$ cat config.mk
export PLATFORM = asap7
export DESIGN_NAME = seg_display_capture
export DESIGN_NICKNAME = d
export VERILOG_FILES = /design/src/rtl/seven_seg_pkg.sv /design/src/rtl/seg_glyph_decode.sv /design/src/rtl/seg_display_capture.sv
export SDC_FILE = /design/constraint.sdc
export NUM_CORES = 1
export LEC_CHECK = 0
export ABC_AREA = 1
export ABC_CLOCK_PERIOD_IN_PS = 610
export BUFFER_PORTS_ARGS = -buffer_cell BUFx2_ASAP7_75t_R
export CORE_MARGIN = 1
export CORE_UTILIZATION = 43
export CORNER = BC
export DETAILED_ROUTE_END_ITERATION = 10
export GPL_TIMING_DRIVEN = 0
export PLACE_DENSITY = 0.73
export RECOVER_POWER = 50
export SYNTH_ARGS = -nofsm -noshare
export SYNTH_HDL_FRONTEND = slang
export SYNTH_SLANG_ARGS = --single-unit
$ cat constraint.sdc
# times in ps, capacitances in fF
create_clock -name clk -period 610 [get_ports clk]
set_clock_uncertainty 5 [all_clocks]
set_input_delay 122 -clock clk [delete_from_list [all_inputs] [get_ports clk]]
set_output_delay 122 -clock clk [all_outputs]
set_load 5 [all_outputs]
$ cat src/rtl/seven_seg_pkg.sv
// ---------------------------------------------------------------------------
// seven_seg_pkg
// Shared seven-segment definitions used by the display driver and by the
// seg_display_capture read-back monitor.
//   SEG_A..SEG_G : bit index of each segment within a 7-bit pattern
//   GLYPH_0..F   : active-high abcdefg patterns for the 16 hex glyphs
//   GLYPH_TABLE  : the glyphs indexed by the nibble they represent
//   NUM_DIGITS   : digits on the multiplexed display
//   is_onehot4   : helper used to qualify the anode select
// ---------------------------------------------------------------------------
package seven_seg_pkg;

  localparam int NUM_DIGITS = 4;

  localparam int SEG_A = 0;
  localparam int SEG_B = 1;
  localparam int SEG_C = 2;
  localparam int SEG_D = 3;
  localparam int SEG_E = 4;
  localparam int SEG_F = 5;
  localparam int SEG_G = 6;

  localparam logic [6:0] SA = 7'(1 << SEG_A);
  localparam logic [6:0] SB = 7'(1 << SEG_B);
  localparam logic [6:0] SC = 7'(1 << SEG_C);
  localparam logic [6:0] SD = 7'(1 << SEG_D);
  localparam logic [6:0] SE = 7'(1 << SEG_E);
  localparam logic [6:0] SF = 7'(1 << SEG_F);
  localparam logic [6:0] SG = 7'(1 << SEG_G);

  localparam logic [6:0] GLYPH_0 = SA | SB | SC | SD | SE | SF;
  localparam logic [6:0] GLYPH_1 = SB | SC;
  localparam logic [6:0] GLYPH_2 = SA | SB | SD | SE | SG;
  localparam logic [6:0] GLYPH_3 = SA | SB | SC | SD | SG;
  localparam logic [6:0] GLYPH_4 = SB | SC | SF | SG;
  localparam logic [6:0] GLYPH_5 = SA | SC | SD | SF | SG;
  localparam logic [6:0] GLYPH_6 = SA | SC | SD | SE | SF | SG;
  localparam logic [6:0] GLYPH_7 = SA | SB | SC;
  localparam logic [6:0] GLYPH_8 = SA | SB | SC | SD | SE | SF | SG;
  localparam logic [6:0] GLYPH_9 = SA | SB | SC | SD | SF | SG;
  localparam logic [6:0] GLYPH_A = SA | SB | SC | SE | SF | SG;
  localparam logic [6:0] GLYPH_B = SC | SD | SE | SF | SG;
  localparam logic [6:0] GLYPH_C = SA | SD | SE | SF;
  localparam logic [6:0] GLYPH_D = SB | SC | SD | SE | SG;
  localparam logic [6:0] GLYPH_E = SA | SD | SE | SF | SG;
  localparam logic [6:0] GLYPH_F = SA | SE | SF | SG;

  localparam logic [6:0] GLYPH_TABLE [16] = '{
    GLYPH_0, GLYPH_1, GLYPH_2, GLYPH_3, GLYPH_4, GLYPH_5, GLYPH_6, GLYPH_7,
    GLYPH_8, GLYPH_9, GLYPH_A, GLYPH_B, GLYPH_C, GLYPH_D, GLYPH_E, GLYPH_F
  };

  // True when exactly one bit is set.
  function automatic logic is_onehot4(input logic [3:0] v);
    return (v != 4'd0) && ((v & (v - 4'd1)) == 4'd0);
  endfunction

endpackage

$ cat src/rtl/seg_glyph_decode.sv
// ---------------------------------------------------------------------------
// seg_glyph_decode
// Purely combinational: active-high abcdefg pattern -> hex nibble.
//   pattern : 7-bit active-high segment pattern (bit0 = a)
//   nibble  : decoded value, 0 when the pattern is not a hex glyph
//   err     : 1 when the pattern matches none of the 16 glyphs
// ---------------------------------------------------------------------------
module seg_glyph_decode
  import seven_seg_pkg::*;
(
  input  logic [6:0] pattern,
  output logic [3:0] nibble,
  output logic       err
);

  logic [15:0] match;

  generate
    for (genvar gi = 0; gi < 16; gi++) begin : g_match
      assign match[gi] = (pattern == GLYPH_TABLE[gi]);
    end
  endgenerate

  // Glyphs are all distinct, so at most one match bit is set and OR-ing
  // the matching indices yields the nibble directly.
  always_comb begin
    nibble = 4'd0;
    for (int i = 0; i < 16; i++) begin
      if (match[i]) nibble = nibble | 4'(i);
    end
  end

  assign err = ~|match;

endmodule

$ cat src/rtl/seg_display_capture.sv
// ---------------------------------------------------------------------------
// seg_display_capture
// Reads back a time-multiplexed 4-digit common-anode seven-segment bus and
// recovers the displayed hex value as a frame on a valid/ready output.
//   clk, rst_n  : clock, asynchronous active-low reset
//   an_n[3:0]   : digit enables, active low, digit 0 least significant
//   seg_n[6:0]  : segments, active low, bit0 = a ... bit6 = g
//   out_value   : captured frame, nibble i = digit i
//   out_err     : bit i set when digit i was not a legal hex glyph
//   out_valid / out_ready : frame handshake
//   overrun     : one-cycle pulse when a completed frame is dropped
// Optional feature (macro SEG_CAPTURE_DP_EN):
//   dp_n        : decimal point, active low, part of the stability check
//   out_dp[3:0] : captured decimal point per digit (1 = lit)
// Parameter STABLE_CYCLES (1..255): identical samples needed to capture.
// ---------------------------------------------------------------------------
module seg_display_capture
  import seven_seg_pkg::*;
#(
  parameter int STABLE_CYCLES = 4
) (
  input  logic        clk,
  input  logic        rst_n,
  input  logic [3:0]  an_n,
  input  logic [6:0]  seg_n,
`ifdef SEG_CAPTURE_DP_EN
  input  logic        dp_n,
  output logic [3:0]  out_dp,
`endif
  output logic [15:0] out_value,
  output logic [3:0]  out_err,
  output logic        out_valid,
  input  logic        out_ready,
  output logic        overrun
);

  localparam logic [7:0] RUN_MAX = 8'(STABLE_CYCLES);

`ifdef SEG_CAPTURE_DP_EN
  localparam int SAMPLE_W = 12;
  logic [SAMPLE_W-1:0] sample;
  assign sample = {dp_n, an_n, seg_n};
`else
  localparam int SAMPLE_W = 11;
  logic [SAMPLE_W-1:0] sample;
  assign sample = {an_n, seg_n};
`endif

  logic [SAMPLE_W-1:0]   prev_reg;
  logic [7:0]            run_reg;
  logic [7:0]            run_next;
  logic                  capture;
  logic [NUM_DIGITS-1:0] sel;
  logic                  eligible;
  logic                  sample_differs;
  logic [3:0]            dec_nibble;
  logic                  dec_err;

  logic [NUM_DIGITS-1:0] mask_reg;
  logic [NUM_DIGITS-1:0] mask_next;
  logic                  frame_complete;

  logic [3:0]            frame_nib_reg [NUM_DIGITS];
  logic                  frame_err_reg [NUM_DIGITS];
  logic [15:0]           frame_value;
  logic [3:0]            frame_err;

  logic [15:0]           out_value_reg;
  logic [3:0]            out_err_reg;
  logic                  out_valid_reg;
  logic                  overrun_reg;

  assign sel            = ~an_n;
  assign eligible       = is_onehot4(sel);
  assign sample_differs = (sample != prev_reg);

  // Run counter and capture strobe. A capture fires only on the edge where
  // the run first reaches RUN_MAX; a saturated run that stays equal never
  // re-fires, while a fresh run may capture immediately when RUN_MAX is 1.
  always_comb begin
    run_next = 8'd0;
    capture  = 1'b0;
    if (eligible) begin
      if (sample_differs)
        run_next = 8'd1;
      else if (run_reg != RUN_MAX)
        run_next = run_reg + 8'd1;
      else
        run_next = run_reg;
      capture = (run_next == RUN_MAX) && (sample_differs || (run_reg != RUN_MAX));
    end
  end

  always_ff @(posedge clk or negedge rst_n) begin
    if (!rst_n) begin
      prev_reg <= '1;
      run_reg  <= 8'd0;
    end else begin
      prev_reg <= sample;
      run_reg  <= run_next;
    end
  end

  seg_glyph_decode u_decode (
    .pattern (~seg_n),
    .nibble  (dec_nibble),
    .err     (dec_err)
  );

  // Completion is seen one cycle after the last capture; in that cycle the
  // mask clears while still accepting a capture belonging to the next frame.
  assign frame_complete = (mask_reg == '1);

  always_comb begin
    mask_next = frame_complete ? '0 : mask_reg;
    if (capture) mask_next = mask_next | sel;
  end

  always_ff @(posedge clk or negedge rst_n) begin
    if (!rst_n) mask_reg <= '0;
    else        mask_reg <= mask_next;
  end

  // Working frame, one slot per digit; a re-capture simply overwrites.
  generate
    for (genvar gi = 0; gi < NUM_DIGITS; gi++) begin : g_digit
      always_ff @(posedge clk or negedge rst_n) begin
        if (!rst_n) begin
          frame_nib_reg[gi] <= 4'd0;
          frame_err_reg[gi] <= 1'b0;
        end else if (capture && sel[gi]) begin
          frame_nib_reg[gi] <= dec_nibble;
          frame_err_reg[gi] <= dec_err;
        end
      end
      assign frame_value[gi*4 +: 4] = frame_nib_reg[gi];
      assign frame_err[gi]          = frame_err_reg[gi];
    end
  endgenerate

`ifdef SEG_CAPTURE_DP_EN
  logic [NUM_DIGITS-1:0] frame_dp_reg;
  logic [NUM_DIGITS-1:0] out_dp_reg;

  always_ff @(posedge clk or negedge rst_n) begin
    if (!rst_n) frame_dp_reg <= '0;
    else if (capture) frame_dp_reg <= (frame_dp_reg & ~sel) | (sel & {NUM_DIGITS{~dp_n}});
  end

  always_ff @(posedge clk or negedge rst_n) begin
    if (!rst_n) out_dp_reg <= '0;
    else if (frame_complete && (!out_valid_reg || out_ready)) out_dp_reg <= frame_dp_reg;
  end

  assign out_dp = out_dp_reg;
`endif

  // Single-entry output buffer. It may reload in the same cycle it is
  // being emptied, so back-to-back frames never see a spurious overrun.
  always_ff @(posedge clk or negedge rst_n) begin
    if (!rst_n) begin
      out_value_reg <= 16'd0;
      out_err_reg   <= 4'd0;
      out_valid_reg <= 1'b0;
      overrun_reg   <= 1'b0;
    end else begin
      overrun_reg <= 1'b0;
      if (frame_complete) begin
        if (!out_valid_reg || out_ready) begin
          out_value_reg <= frame_value;
          out_err_reg   <= frame_err;
          out_valid_reg <= 1'b1;
        end else begin
          overrun_reg <= 1'b1;
        end
      end else if (out_valid_reg && out_ready) begin
        out_valid_reg <= 1'b0;
      end
    end
  end

  assign out_value = out_value_reg;
  assign out_err   = out_err_reg;
  assign out_valid = out_valid_reg;
  assign overrun   = overrun_reg;

endmodule

==> metrics.md, run 1 <==
| Metric | Value |
|---|---|
| FF-to-FF setup slack | 353 ps |
| CP max stage delay | 23 ps |
| Slew margin rel. | 28.6% |
| DRT iter0 DRCs | 82 |
| Rows | 43 |
| Pleak | 0.0363 uW |
| TNS Setup | 0 ps |
| RSZ-0062 raised after global routing | false |
| Die Span X | 13.9 um |
| Status | completed |
| FMAX | 3500 MHz |
| Final wirelength | 903 um |
| Vias/cell | 5.66 |
| Number of global-route vias before repair | 3,389 |
| Routability cong. | 0.517 |
| Fill cell count | 703 |
| FF+latch count, synth | 65 |
| Postcts setup bufs | 0 |
| Worst-Skew Late Latency | 48 ps |
| Post-Synthesis Cell Area | 60.7 um2 |
| Root Buffer | BUFx4 |
| Final slew viol count | 0 |
| Register area share after synthesis | 40.6% |
| Clk buf depth | 2 |
| Initial Util | 44.2% |
| Nets | 530 |
| Synthesized area per cell | 0.150 um2 |
| Critical Path Fanout Max | 10 |
| Arr. time, crit path | 313 ps |
| Global-route wire length before repair | 1.55 mm |
| Hold endpoint | mask_reg[1] |
| Share of cells above drive strength 1 | 28.7% |
| DR WL/cell | 1.49 um |
| DRT antenna net count | 0 |
| Clk sinks | 65 |
| Most frequent cells in the layout | 65 x DFFASRHQNx1, 65 x TIEHIx1, 64 x INVx1 |
| Worst Setup End Kind | flop |
| Critical hold path startpoint | mask_reg[1] |
| Syn-to-layout area delta | 15.5% |
| Worst Setup Start Kind | input port |
| Power consumption | 276 uW |
| Hold buffers post-CTS | 0 |
| Dominant cell type by area after synthesis | DFFASRHQNx1 |
| Top Family by Delay on Critical Path | simple AND/OR/NAND/NOR gates |
| R2r startpoint | run_reg[0] |
| Ys Warns | 1 |
| Clock-pin slew on the worst setup and hold paths | 16 ps |
| Tightest Pin Transition | 229 ps |
| WS Path Type | in -> reg |
| Gr ovfl total | 0 |
| Hold path cells | 1 |
| CP max stage cell | XNOR2x2 |
| First-pass detailed-route iteration total | 2 |
| CP required | 637 ps |
| Buf/Inv on CP | 4 |
| CP cell instances | BUFx2, BUFx6f, XNOR2x2, AOI21x1, NAND3x1, INVx1, NAND2x2, NOR2x2, NAND2x2, BUFx12f, OAI21x1, NAND2x2 |
| Area of the die | 193 um2 |
| Final setup fails | 0 |
| # diodes | 0 |
| Mapped Cells | 406 |
| IO Pins | 36 |
| Port-buffer cells | 35 |
| R2R Path End | frame_nib_reg[2] |
| Tmin final | 286 ps |
| Drc violations | 0 |
| Total CTS buffers | 9 |
| Fin crit share | 46.9% |
| Tot GR Track Use | 6.21% |
| Pwr Density | 3930 nW/um2 |
| Height of the die | 13.9 um |
| Core ar. | 137 um2 |
| Top cell by count, worst path | NAND2x2 |
| Total of max-cap violations | 0 |
| Vias post-DR | 3,428 |
| CTS tree | built |
| Peak VDD IR | 1260 uV |
| Post-CTS sizing | 0 |
| Post-DP HPWL | 710 um |
| Top cells by area, synth | DFFASRHQNx1 41%, NAND2x2 6.5%, NOR2x1 6.5% |
| Hold crit path type | reg -> reg |
| Hold Violations, Final | 0 |
| Reg2Reg Depth | 11 |
| Library cells used by synthesis | 32 |
| Top-area cell type share of the netlist area | 40.6% |
| H-tree depth | 3 |
| Largest net degree at the start of global routing | 66 |
worst max-delay path by stage:
stage | endpoint | slack [ps] | from | cells after the start
after floorplan | frame_err[0] | 311 | seg_n[4] | 11
after global placement | frame_nib_reg[7] | 282 | an_n[1] | 12
after detailed placement | frame_nib_reg[0] | 280 | an_n[1] | 12
after CTS | frame_nib_reg[2] | 329 | an_n[1] | 12
after global routing | frame_nib_reg[2] | 319 | an_n[3] | 12
final | frame_nib_reg[2] | 324 | an_n[3] | 12
cells by family (layout without fill, tap and decap cells):
logic type | Yosys count | count (layout) | share of synthesized area (%)
compound gates | 56 | 56 | 9.99
xor+xnor | 29 | 29 | 7.78
other cells | 1 | 65 | 0.0721
buf+inv | 87 | 137 | 9.25
flops | 65 | 65 | 40.6
simple gates | 168 | 168 | 32.3
synthesized netlist by cell type:
cell and number:
DFFASRHQNx1 65, INVx1 64, NOR2x1 45, NAND2x1 29, NAND2x2 27, NAND3x1 24
OAI21x1 22, AO21x1 21, XNOR2x2 12, XOR2x2 12, NOR2x2 11, AND3x1 10
AND2x2 6, INVx2 6, AOI21x1 5, BUFx2 5, BUFx6f 5, XOR2x1 5
AND4x1 4, BUFx12f 4, OAI22x1 4, NOR3x1 3, AND3x4 2, AOI22x1 2
BUFx4f 2, NAND3x2 2, OA21x2 2, OR2x2 2, OR4x1 2, BUFx3 1
OR3x1 1, TIEHIx1 1
power breakdown:
group / switching (uW) / leakage [uW] / internal (uW)
logic: 33.4 / 0.0282 / 20.8
registers: 3.62 / 0.00690 / 106
clock network: 60.0 / 0.00120 / 52.2
total: 97.0 / 0.0363 / 179
worst register-to-register path, stage by stage, from the launching register on:
cell and delay [ps]:
DFFASRHQNx1 59, NOR2x2 26, NAND2x1 16, XNOR2x2 30, NAND2x2 13, INVx2 7
OAI21x1 6, NAND2x1 10, NAND2x2 23, BUFx12f 21, OAI21x1 16, NAND2x2 10
per-layer routing:
metal  wire, um  track usage [%]
M7            0                0
M6            0                0
M5           21             1.90
M4           54             1.97
M3          481             13.2
M2          346             13.2
final cells by class:
type	count	area (um2)	area share [%]
multi-input cells	253	30.4	43.4
flip-flops and latches	65	24.6	35.1
inverters	70	3.15	4.49
tie cells	65	2.84	4.05
repair buffers	35	2.55	3.64
well taps	86	2.51	3.58
plain buffers	17	2.46	3.51
clock buffers	11	1.22	1.75
clock inverters	4	0.335	0.478
stage by stage:
stage / utilization [%] / instance area (um2) / instances / setup WS [ps] / hold slack [ps]
floorplan: - / 63.5 / 470 / 311 / 33.0
global placement: 49.9 / 68.6 / 591 / 282 / 34.1
detailed placement: 49.9 / 68.6 / 591 / 280 / 34.4
CTS: 51.1 / 70.1 / 606 / 329 / 34.7
global route: 51.1 / 70.1 / 606 / 319 / 35.6
finish: 51.1 / 70.1 / 606 / 324 / 34.3
No activity file was read; power rests on OpenSTA's default activity.
==> inputs of run 2 (changes only) <==
--- a/config.mk
+++ b/config.mk
@@ -6,14 +6,14 @@
 export NUM_CORES = 1
 export LEC_CHECK = 0
 export ABC_AREA = 1
-export ABC_CLOCK_PERIOD_IN_PS = 610
+export ABC_CLOCK_PERIOD_IN_PS = 245
 export BUFFER_PORTS_ARGS = -buffer_cell BUFx2_ASAP7_75t_R
 export CORE_MARGIN = 1
 export CORE_UTILIZATION = 43
 export CORNER = BC
 export DETAILED_ROUTE_END_ITERATION = 10
 export GPL_TIMING_DRIVEN = 0
-export PLACE_DENSITY = 0.73
+export PLACE_DENSITY = 0.76
 export RECOVER_POWER = 50
 export SYNTH_ARGS = -nofsm -noshare
 export SYNTH_HDL_FRONTEND = slang
==> constraint.sdc (replaced) <==
# times in ps, capacitances in fF
create_clock -name clk -period 245 [get_ports clk]
set_clock_uncertainty 5 [all_clocks]
set_input_delay 49 -clock clk [delete_from_list [all_inputs] [get_ports clk]]
set_output_delay 49 -clock clk [all_outputs]
set_load 5 [all_outputs]
==> run 2 against run 1 <==
Register-to-register slack got worse by 350 ps; core utilization rose by 1.3 points; sequential share of layout area fell by 0.88 points; cell count rose by 3.5%; die area did not move; wire length rose by 2.4%; sequential power rose by 150%; clock power rose by 150%; count of clock-buffer cells in the layout fell by 2; first-iteration DRC count fell by 8.5%; worst hold slack got worse by 27 ps; sequential cell count did not move.
==> metrics.md, run 2 (same netlist as run 1, synthesis figures left out) <==
| Metric | Value |
|---|---|
| Critical Path Fanout Max | 10 (unchanged) |
| Nets | 550 (+3.8%) |
| Most frequent cells in the layout | 65 x DFFASRHQNx1, 65 x TIEHIx1, 64 x INVx1 |
| Arr. time, crit path | 267 ps (-46 ps) |
| Hold crit path type | in -> reg |
| Place WS | -12.7 ps (-292 ps) |
| WS Path Type | reg -> reg |
| Number of global-route vias before repair | 3,565 (+5.2%) |
| Share of cells above drive strength 1 | 31.4% (+2.8 points) |
| Worst Setup End Kind | flop |
| CP required | 274 ps (-363 ps) |
| Fin crit share | 97.3% |
| # diodes | 0 (unchanged) |
| Tmin final | 238 ps |
| Final setup fails | 0 (unchanged) |
| Tightest Pin Transition | 222 ps (-6.15 ps) |
| CP max stage cell | DFFASRHQNx1 |
| Routability cong. | 0.519 (+0.29%) |
| DR WL/cell | 1.48 um (-0.99%) |
| Drc violations | 0 (unchanged) |
| Total of max-cap violations | 0 (unchanged) |
| Syn-to-layout area delta | 18.5% |
| Clock-pin slew on the worst setup and hold paths | 18 ps (+2 ps) |
| Final slew viol count | 0 (unchanged) |
| Gr ovfl total | 0 (unchanged) |
| Final wirelength | 925 um (+2.4%) |
| Die Span X | 13.9 um (unchanged) |
| Tot GR Track Use | 6.39% (+0.18 points) |
| IO Pins | 36 (unchanged) |
| Pleak | 0.0380 uW (+4.7%) |
| CP max stage delay | 51 ps (+28 ps) |
| Largest net degree at the start of global routing | 66 (unchanged) |
| H-tree depth | 3 (unchanged) |
| Post-route setup slack | 6.68 ps (-317 ps) |
| CP cell instances | BUFx3, NAND2x1, NOR2x1, NAND2x2, NAND2x1, NAND3x2, NOR2x2, NAND2x2, BUFx12f, OAI21x1, NAND2x2 |
| Clk buf depth | 2 (unchanged) |
| Worst-Skew Late Latency | 47 ps (about the same) |
| Root Buffer | BUFx4 |
| Peak VDD IR | 3770 uV (+200%) |
| Hold path cells | 2 (+1) |
| Clk sinks | 65 (unchanged) |
| Hold Violations, Final | 0 (unchanged) |
| Top cell by count, worst path | NAND2x2 |
| Fill cell count | 679 (-3.4%) |
| Slew margin rel. | 30.5% (+1.9 points) |
| Worst Setup Start Kind | flop |
| Reg2Reg Depth | 11 (unchanged) |
| Core ar. | 137 um2 (unchanged) |
| Initial Util | 44.2% (unchanged) |
| Port-buffer cells | 35 (unchanged) |
| Height of the die | 13.9 um (unchanged) |
| Pwr Density | 9540 nW/um2 (+140%) |
| Min Hold Slack | 7.10 ps (-27.2 ps) |
| Area of the die | 193 um2 (unchanged) |
| DRT antenna net count | 0 (unchanged) |
| DRT iter0 DRCs | 75 (-8.5%) |
| Rows | 43 (unchanged) |
| Global-route wire length before repair | 1.59 mm (+2.7%) |
| Status | completed |
| Vias post-DR | 3,526 (+2.9%) |
| Register area | 24.6 um2 (unchanged) |
| CTS tree | built |
| Post-DP HPWL | 717 um (+1.1%) |
| Vias/cell | 5.62 (-0.59%) |
| FMAX | 4200 MHz |
| Area of the multi-input gates | 30.4 um2 (unchanged) |
| First-pass detailed-route iteration total | 3 (+1) |
| Total CTS buffers | 9 (unchanged) |
## run 2: cell type report
cell class / instances / share of cell area, %
timing repair buffer: 55 / 5.76
sequential: 65 / 34.3
tap: 86 / 3.49
inverter: 70 / 4.38
clock buffer: 9 / 1.28
tie: 65 / 3.95
buffer: 17 / 3.43
clock inverter: 7 / 1.18
multi-input combinational: 253 / 42.3
## run 2: worst paths after layout
path | end | slack [ps] | start
max | frame_nib_reg[0] | 7 | run_reg[0]
min | prev_reg[0] | 7 | seg_n[0]
max reg2reg | frame_nib_reg[0] | 7 | run_reg[0]
min reg2reg | mask_reg[0] | 35 | mask_reg[0]
max in group asynchronous | prev_reg[10] | 118 | rst_n
min in group asynchronous | run_reg[3] | 43 | rst_n
## run 2: metal layers
metal / vias to the layer above / global-route usage [%] / routed length [um]
M5: 0 / 2.57 / 28
M4: 24 / 1.85 / 56
M6: 0 / 0 / 0
M2: 1945 / 13.5 / 355
M1: 1435 / - / -
M3: 122 / 13.4 / 485
M7: - / 0 / 0
## run 2: critical path, delay by kind of cell, from the launching register on
| family | cells | cell delay [ps] |
|---|---|---|
| and+or+nand+nor | 8 | 112 |
| buffers and inverters | 2 | 41 |
| DFF | 1 | 51 |
| AOI/OAI and AO/OA | 1 | 11 |
## run 2: power breakdown
part           internal (uW)  leakage, uW  switching (uW)
registers                262      0.00690            8.33
clock network            108      0.00117             167
logic                   55.5       0.0300            84.8
## run 2: what timing repair did
item	in CTS	in global routing
hold buffers	9	2
endpoints found under the setup margin	16	18
gates resized for setup	0	0
pin swaps	0	2
setup buffers	5	4
hold endpoints to repair	9	2
cloned	0	0
## run 2: metrics by stage
| step | area [um2] | total power [uW] | std cells | TNS [ps] | utilization [%] |
|---|---|---|---|---|---|
| finish | 71.9 | 686 | 627 | 0 | 52.4 |
| global route | 71.9 | 712 | 627 | -0.746 | 52.4 |
| CTS | 71.4 | 692 | 621 | 0 | 52.0 |
| detailed placement | 68.6 | 414 | 591 | -190 | 49.9 |
| global placement | 68.6 | 412 | 591 | -151 | 49.9 |
| floorplan | 63.5 | 383 | 470 | 0 | - |
==> inputs of run 3 (changes only) <==
--- a/config.mk
+++ b/config.mk
@@ -15,6 +15,7 @@
 export GPL_TIMING_DRIVEN = 0
 export PLACE_DENSITY = 0.76
 export RECOVER_POWER = 50
+export SETUP_SLACK_MARGIN = 40.0
 export SYNTH_ARGS = -nofsm -noshare
 export SYNTH_HDL_FRONTEND = slang
 export SYNTH_SLANG_ARGS = --single-unit
==> run 3 against run 2 <==
Sequential cell count unchanged; setup slack improved by 0.98 ps; clock power increased by 4%; power increased by 2.0%; non-clock buffer count up 2; cell count is 0.16% higher; global-route usage about the same; wire length is 0.11% higher; count of clock-buffer cells in the layout up 4; maximum frequency up 0.41%; die area stayed put; critical path depth is the same; critical path type unchanged.
==> metrics.md, run 3 (same netlist as run 1, synthesis figures left out) <==
| Metric | Value |
|---|---|
| CP cell instances | NOR2x2, NAND2x1, XNOR2x2, NAND2x2, INVx2, OAI21x1, NAND2x1, NAND2x2, BUFx12f, OAI21x1, NAND2x2 |
| Share of cells above drive strength 1 | 32.8% (+1.4 points) |
| IO Pins | 36 (unchanged) |
| Slew margin rel. | 19.3% (-11 points) |
| Grt M4 use | 1.70% (-0.14 points) |
| FF-to-FF setup slack | 8 ps (about the same) |
| Tightest Pin Transition | 258 ps (+35.9 ps) |
| Tot GR Track Use | 6.43% (+0.036 points) |
| Final setup fails | 0 (unchanged) |
| Final Cell Area | 72.8 um2 (+1.3%) |
| Final wirelength | 926 um (+0.11%) |
| Placed Area | 68.7 um2 (+0.19%) |
| Port-buffer cells | 35 (unchanged) |
| M2 GRT Util | 13.5% (-0.038 points) |
| Area of the die | 193 um2 (unchanged) |
| Vias/cell | 5.68 (+0.95%) |
| Total of max-cap violations | 0 (unchanged) |
| Drc violations | 0 (unchanged) |
| DRT antenna net count | 0 (unchanged) |
| Largest net degree at the start of global routing | 66 (unchanged) |
| Pleak | 0.0392 uW (+3.1%) |
| Most frequent cells in the layout | 65 x DFFASRHQNx1, 65 x TIEHIx1, 64 x INVx1 |
| Fill cell count | 687 (+1.2%) |
| Top cell by count, worst path | NAND2x2 |
| Nets | 552 (+0.36%) |
| Rows | 43 (unchanged) |
| Clk buf depth | 2 (unchanged) |
| Core ar. | 137 um2 (unchanged) |
| Height of the die | 13.9 um (unchanged) |
| Global-route wire length before repair | 1.61 mm (+0.82%) |
| RSZ-0062 raised after global routing | true |
| Peak VDD IR | 3310 uV (-12%) |
| Hold crit path type | in -> reg |
| FMAX | 4210 MHz (+0.41%) |
| Routability cong. | 0.516 (-0.54%) |
| M4 wire length | 57 um (+1.8%) |
| Hold Violations, Final | 0 (unchanged) |
| DRT M2 WL | 347 um (-2.3%) |
| Tmin final | 237 ps (-0.982 ps) |
| CP max stage delay | 51 ps (about the same) |
| Clk sinks | 65 (unchanged) |
| DRT iter0 DRCs | 71 (-5.3%) |
| Total CTS buffers | 9 (unchanged) |
| # diodes | 0 (unchanged) |
| Number of global-route vias before repair | 3,522 (-1.2%) |
| Critical Path Fanout Max | 10 (unchanged) |
| Root Buffer | BUFx4 |
| Fin crit share | 96.9% (-0.40 points) |
| Final core occ | 53.0% (+0.66 points) |
| First-pass detailed-route iteration total | 3 (unchanged) |
| CP max stage cell | DFFASRHQNx1 |
| CTS tree | built |
| Die Span X | 13.9 um (unchanged) |
| GR peak layer | M3 |
| Pwr Density | 9620 nW/um2 (+0.77%) |
| Vias post-DR | 3,565 (+1.1%) |
| Worst-Skew Late Latency | 46 ps (about the same) |
| CP required | 272 ps (-2 ps) |
| Gr ovfl total | 0 (unchanged) |
| Routed wl M3 | 492 um (+1.4%) |
| Arr. time, crit path | 264 ps (-3 ps) |
| DR WL/cell | 1.47 um (about the same) |
| H-tree depth | 3 (unchanged) |
| Status | completed |
| WS Path Type | reg -> reg |
| Final slew viol count | 0 (unchanged) |
| Power consumption | 700 uW (+2.0%) |
| Worst Setup End Kind | flop |
| Clock-pin slew on the worst setup and hold paths | 15 ps (-3 ps) |
| Initial Util | 44.2% (unchanged) |
| M3 GRT Util | 13.6% (+0.27 points) |
| Post-DP HPWL | 705 um (-1.8%) |
| Syn-to-layout area delta | 20.0% |
| Worst Setup Start Kind | flop |
[run 3: cell types whose count changed in the layout (fill, tap and decap cells not counted)]
cell	before	now
BUFx3	10	14
BUFx12	0	1
BUFx8	0	1
NAND3x1	24	18
INVx3	3	2
INVx5	3	0
NAND3x2	2	8
NAND2x1	29	28
CKINVDCx5p33	1	0
NAND2x2	27	28
[run 3: stage by stage]
stage	setup slack [ps]	setup TNS (ps)	hold slack (ps)	instances
3_3_place_gp	-9.66	-148	34.2	591
5_1_grt	2.51	0	2.14	628
4_1_cts	10.8	0	0.520	625
2_1_floorplan	9.64	0	18.2	470
6_report	7.66	0	4.53	628
3_5_place_dp	-11.7	-173	34.4	591
[run 3: routing by layer]
metal,vias to the layer above,share of wire [%]
M4,26,6.2
M6,0,0
M7,-,0
M3,135,53
M2,1972,37
M1,1432,-
M5,0,3.1
[run 3: power by group]
group | total (uW) | switching (uW) | internal (uW)
sequential | 272 | 8.36 | 263
clock | 286 | 138 | 147
combinational | 143 | 87.1 | 55.9
[run 3: worst max-delay path, delay by kind of cell, from the launching register on]
family / cells / cell delay (ps)
buffers and inverters: 2 / 26
AOI/OAI and AO/OA: 2 / 18
DFF: 1 / 51
xor gates and xnor gates: 1 / 30
and+or+nand+nor: 6 / 87
[run 3: repair_timing]
| action | 4_1_cts | 5_1_grt |
|---|---|---|
| resized for setup | 3 | 3 |
| hold endpoints to repair | 8 | 1 |
| setup buffers | 11 | 2 |
| setup endpoints to repair | 24 | 24 |
| cloned | 0 | 0 |
| hold buffers | 8 | 1 |
| pin swaps | 2 | 4 |
[run 3: cell type report]
| class | instances | area, um2 | share of cell area, % |
|---|---|---|---|
| tap | 86 | 2.51 | 3.44 |
| inverter | 70 | 3.15 | 4.33 |
| tie | 65 | 2.84 | 3.90 |
| buffer | 17 | 2.46 | 3.38 |
| multi-input combinational | 253 | 31.2 | 42.9 |
| clock buffer | 13 | 1.47 | 2.02 |
| timing repair buffer | 57 | 4.34 | 5.97 |
| sequential | 65 | 24.6 | 33.8 |
| clock inverter | 2 | 0.146 | 0.200 |
[run 3: worst paths after layout]
check / cells past startpoint / from / end
min in group asynchronous: 1 / rst_n / run_reg[3]
hold reg to reg: 1 / mask_reg[3] / mask_reg[3]
setup reg to reg: 11 / run_reg[0] / frame_nib_reg[13]
max in group asynchronous: 1 / rst_n / prev_reg[8]
setup / recovery: 11 / run_reg[0] / frame_nib_reg[13]
hold / removal: 1 / seg_n[2] / prev_reg[2]
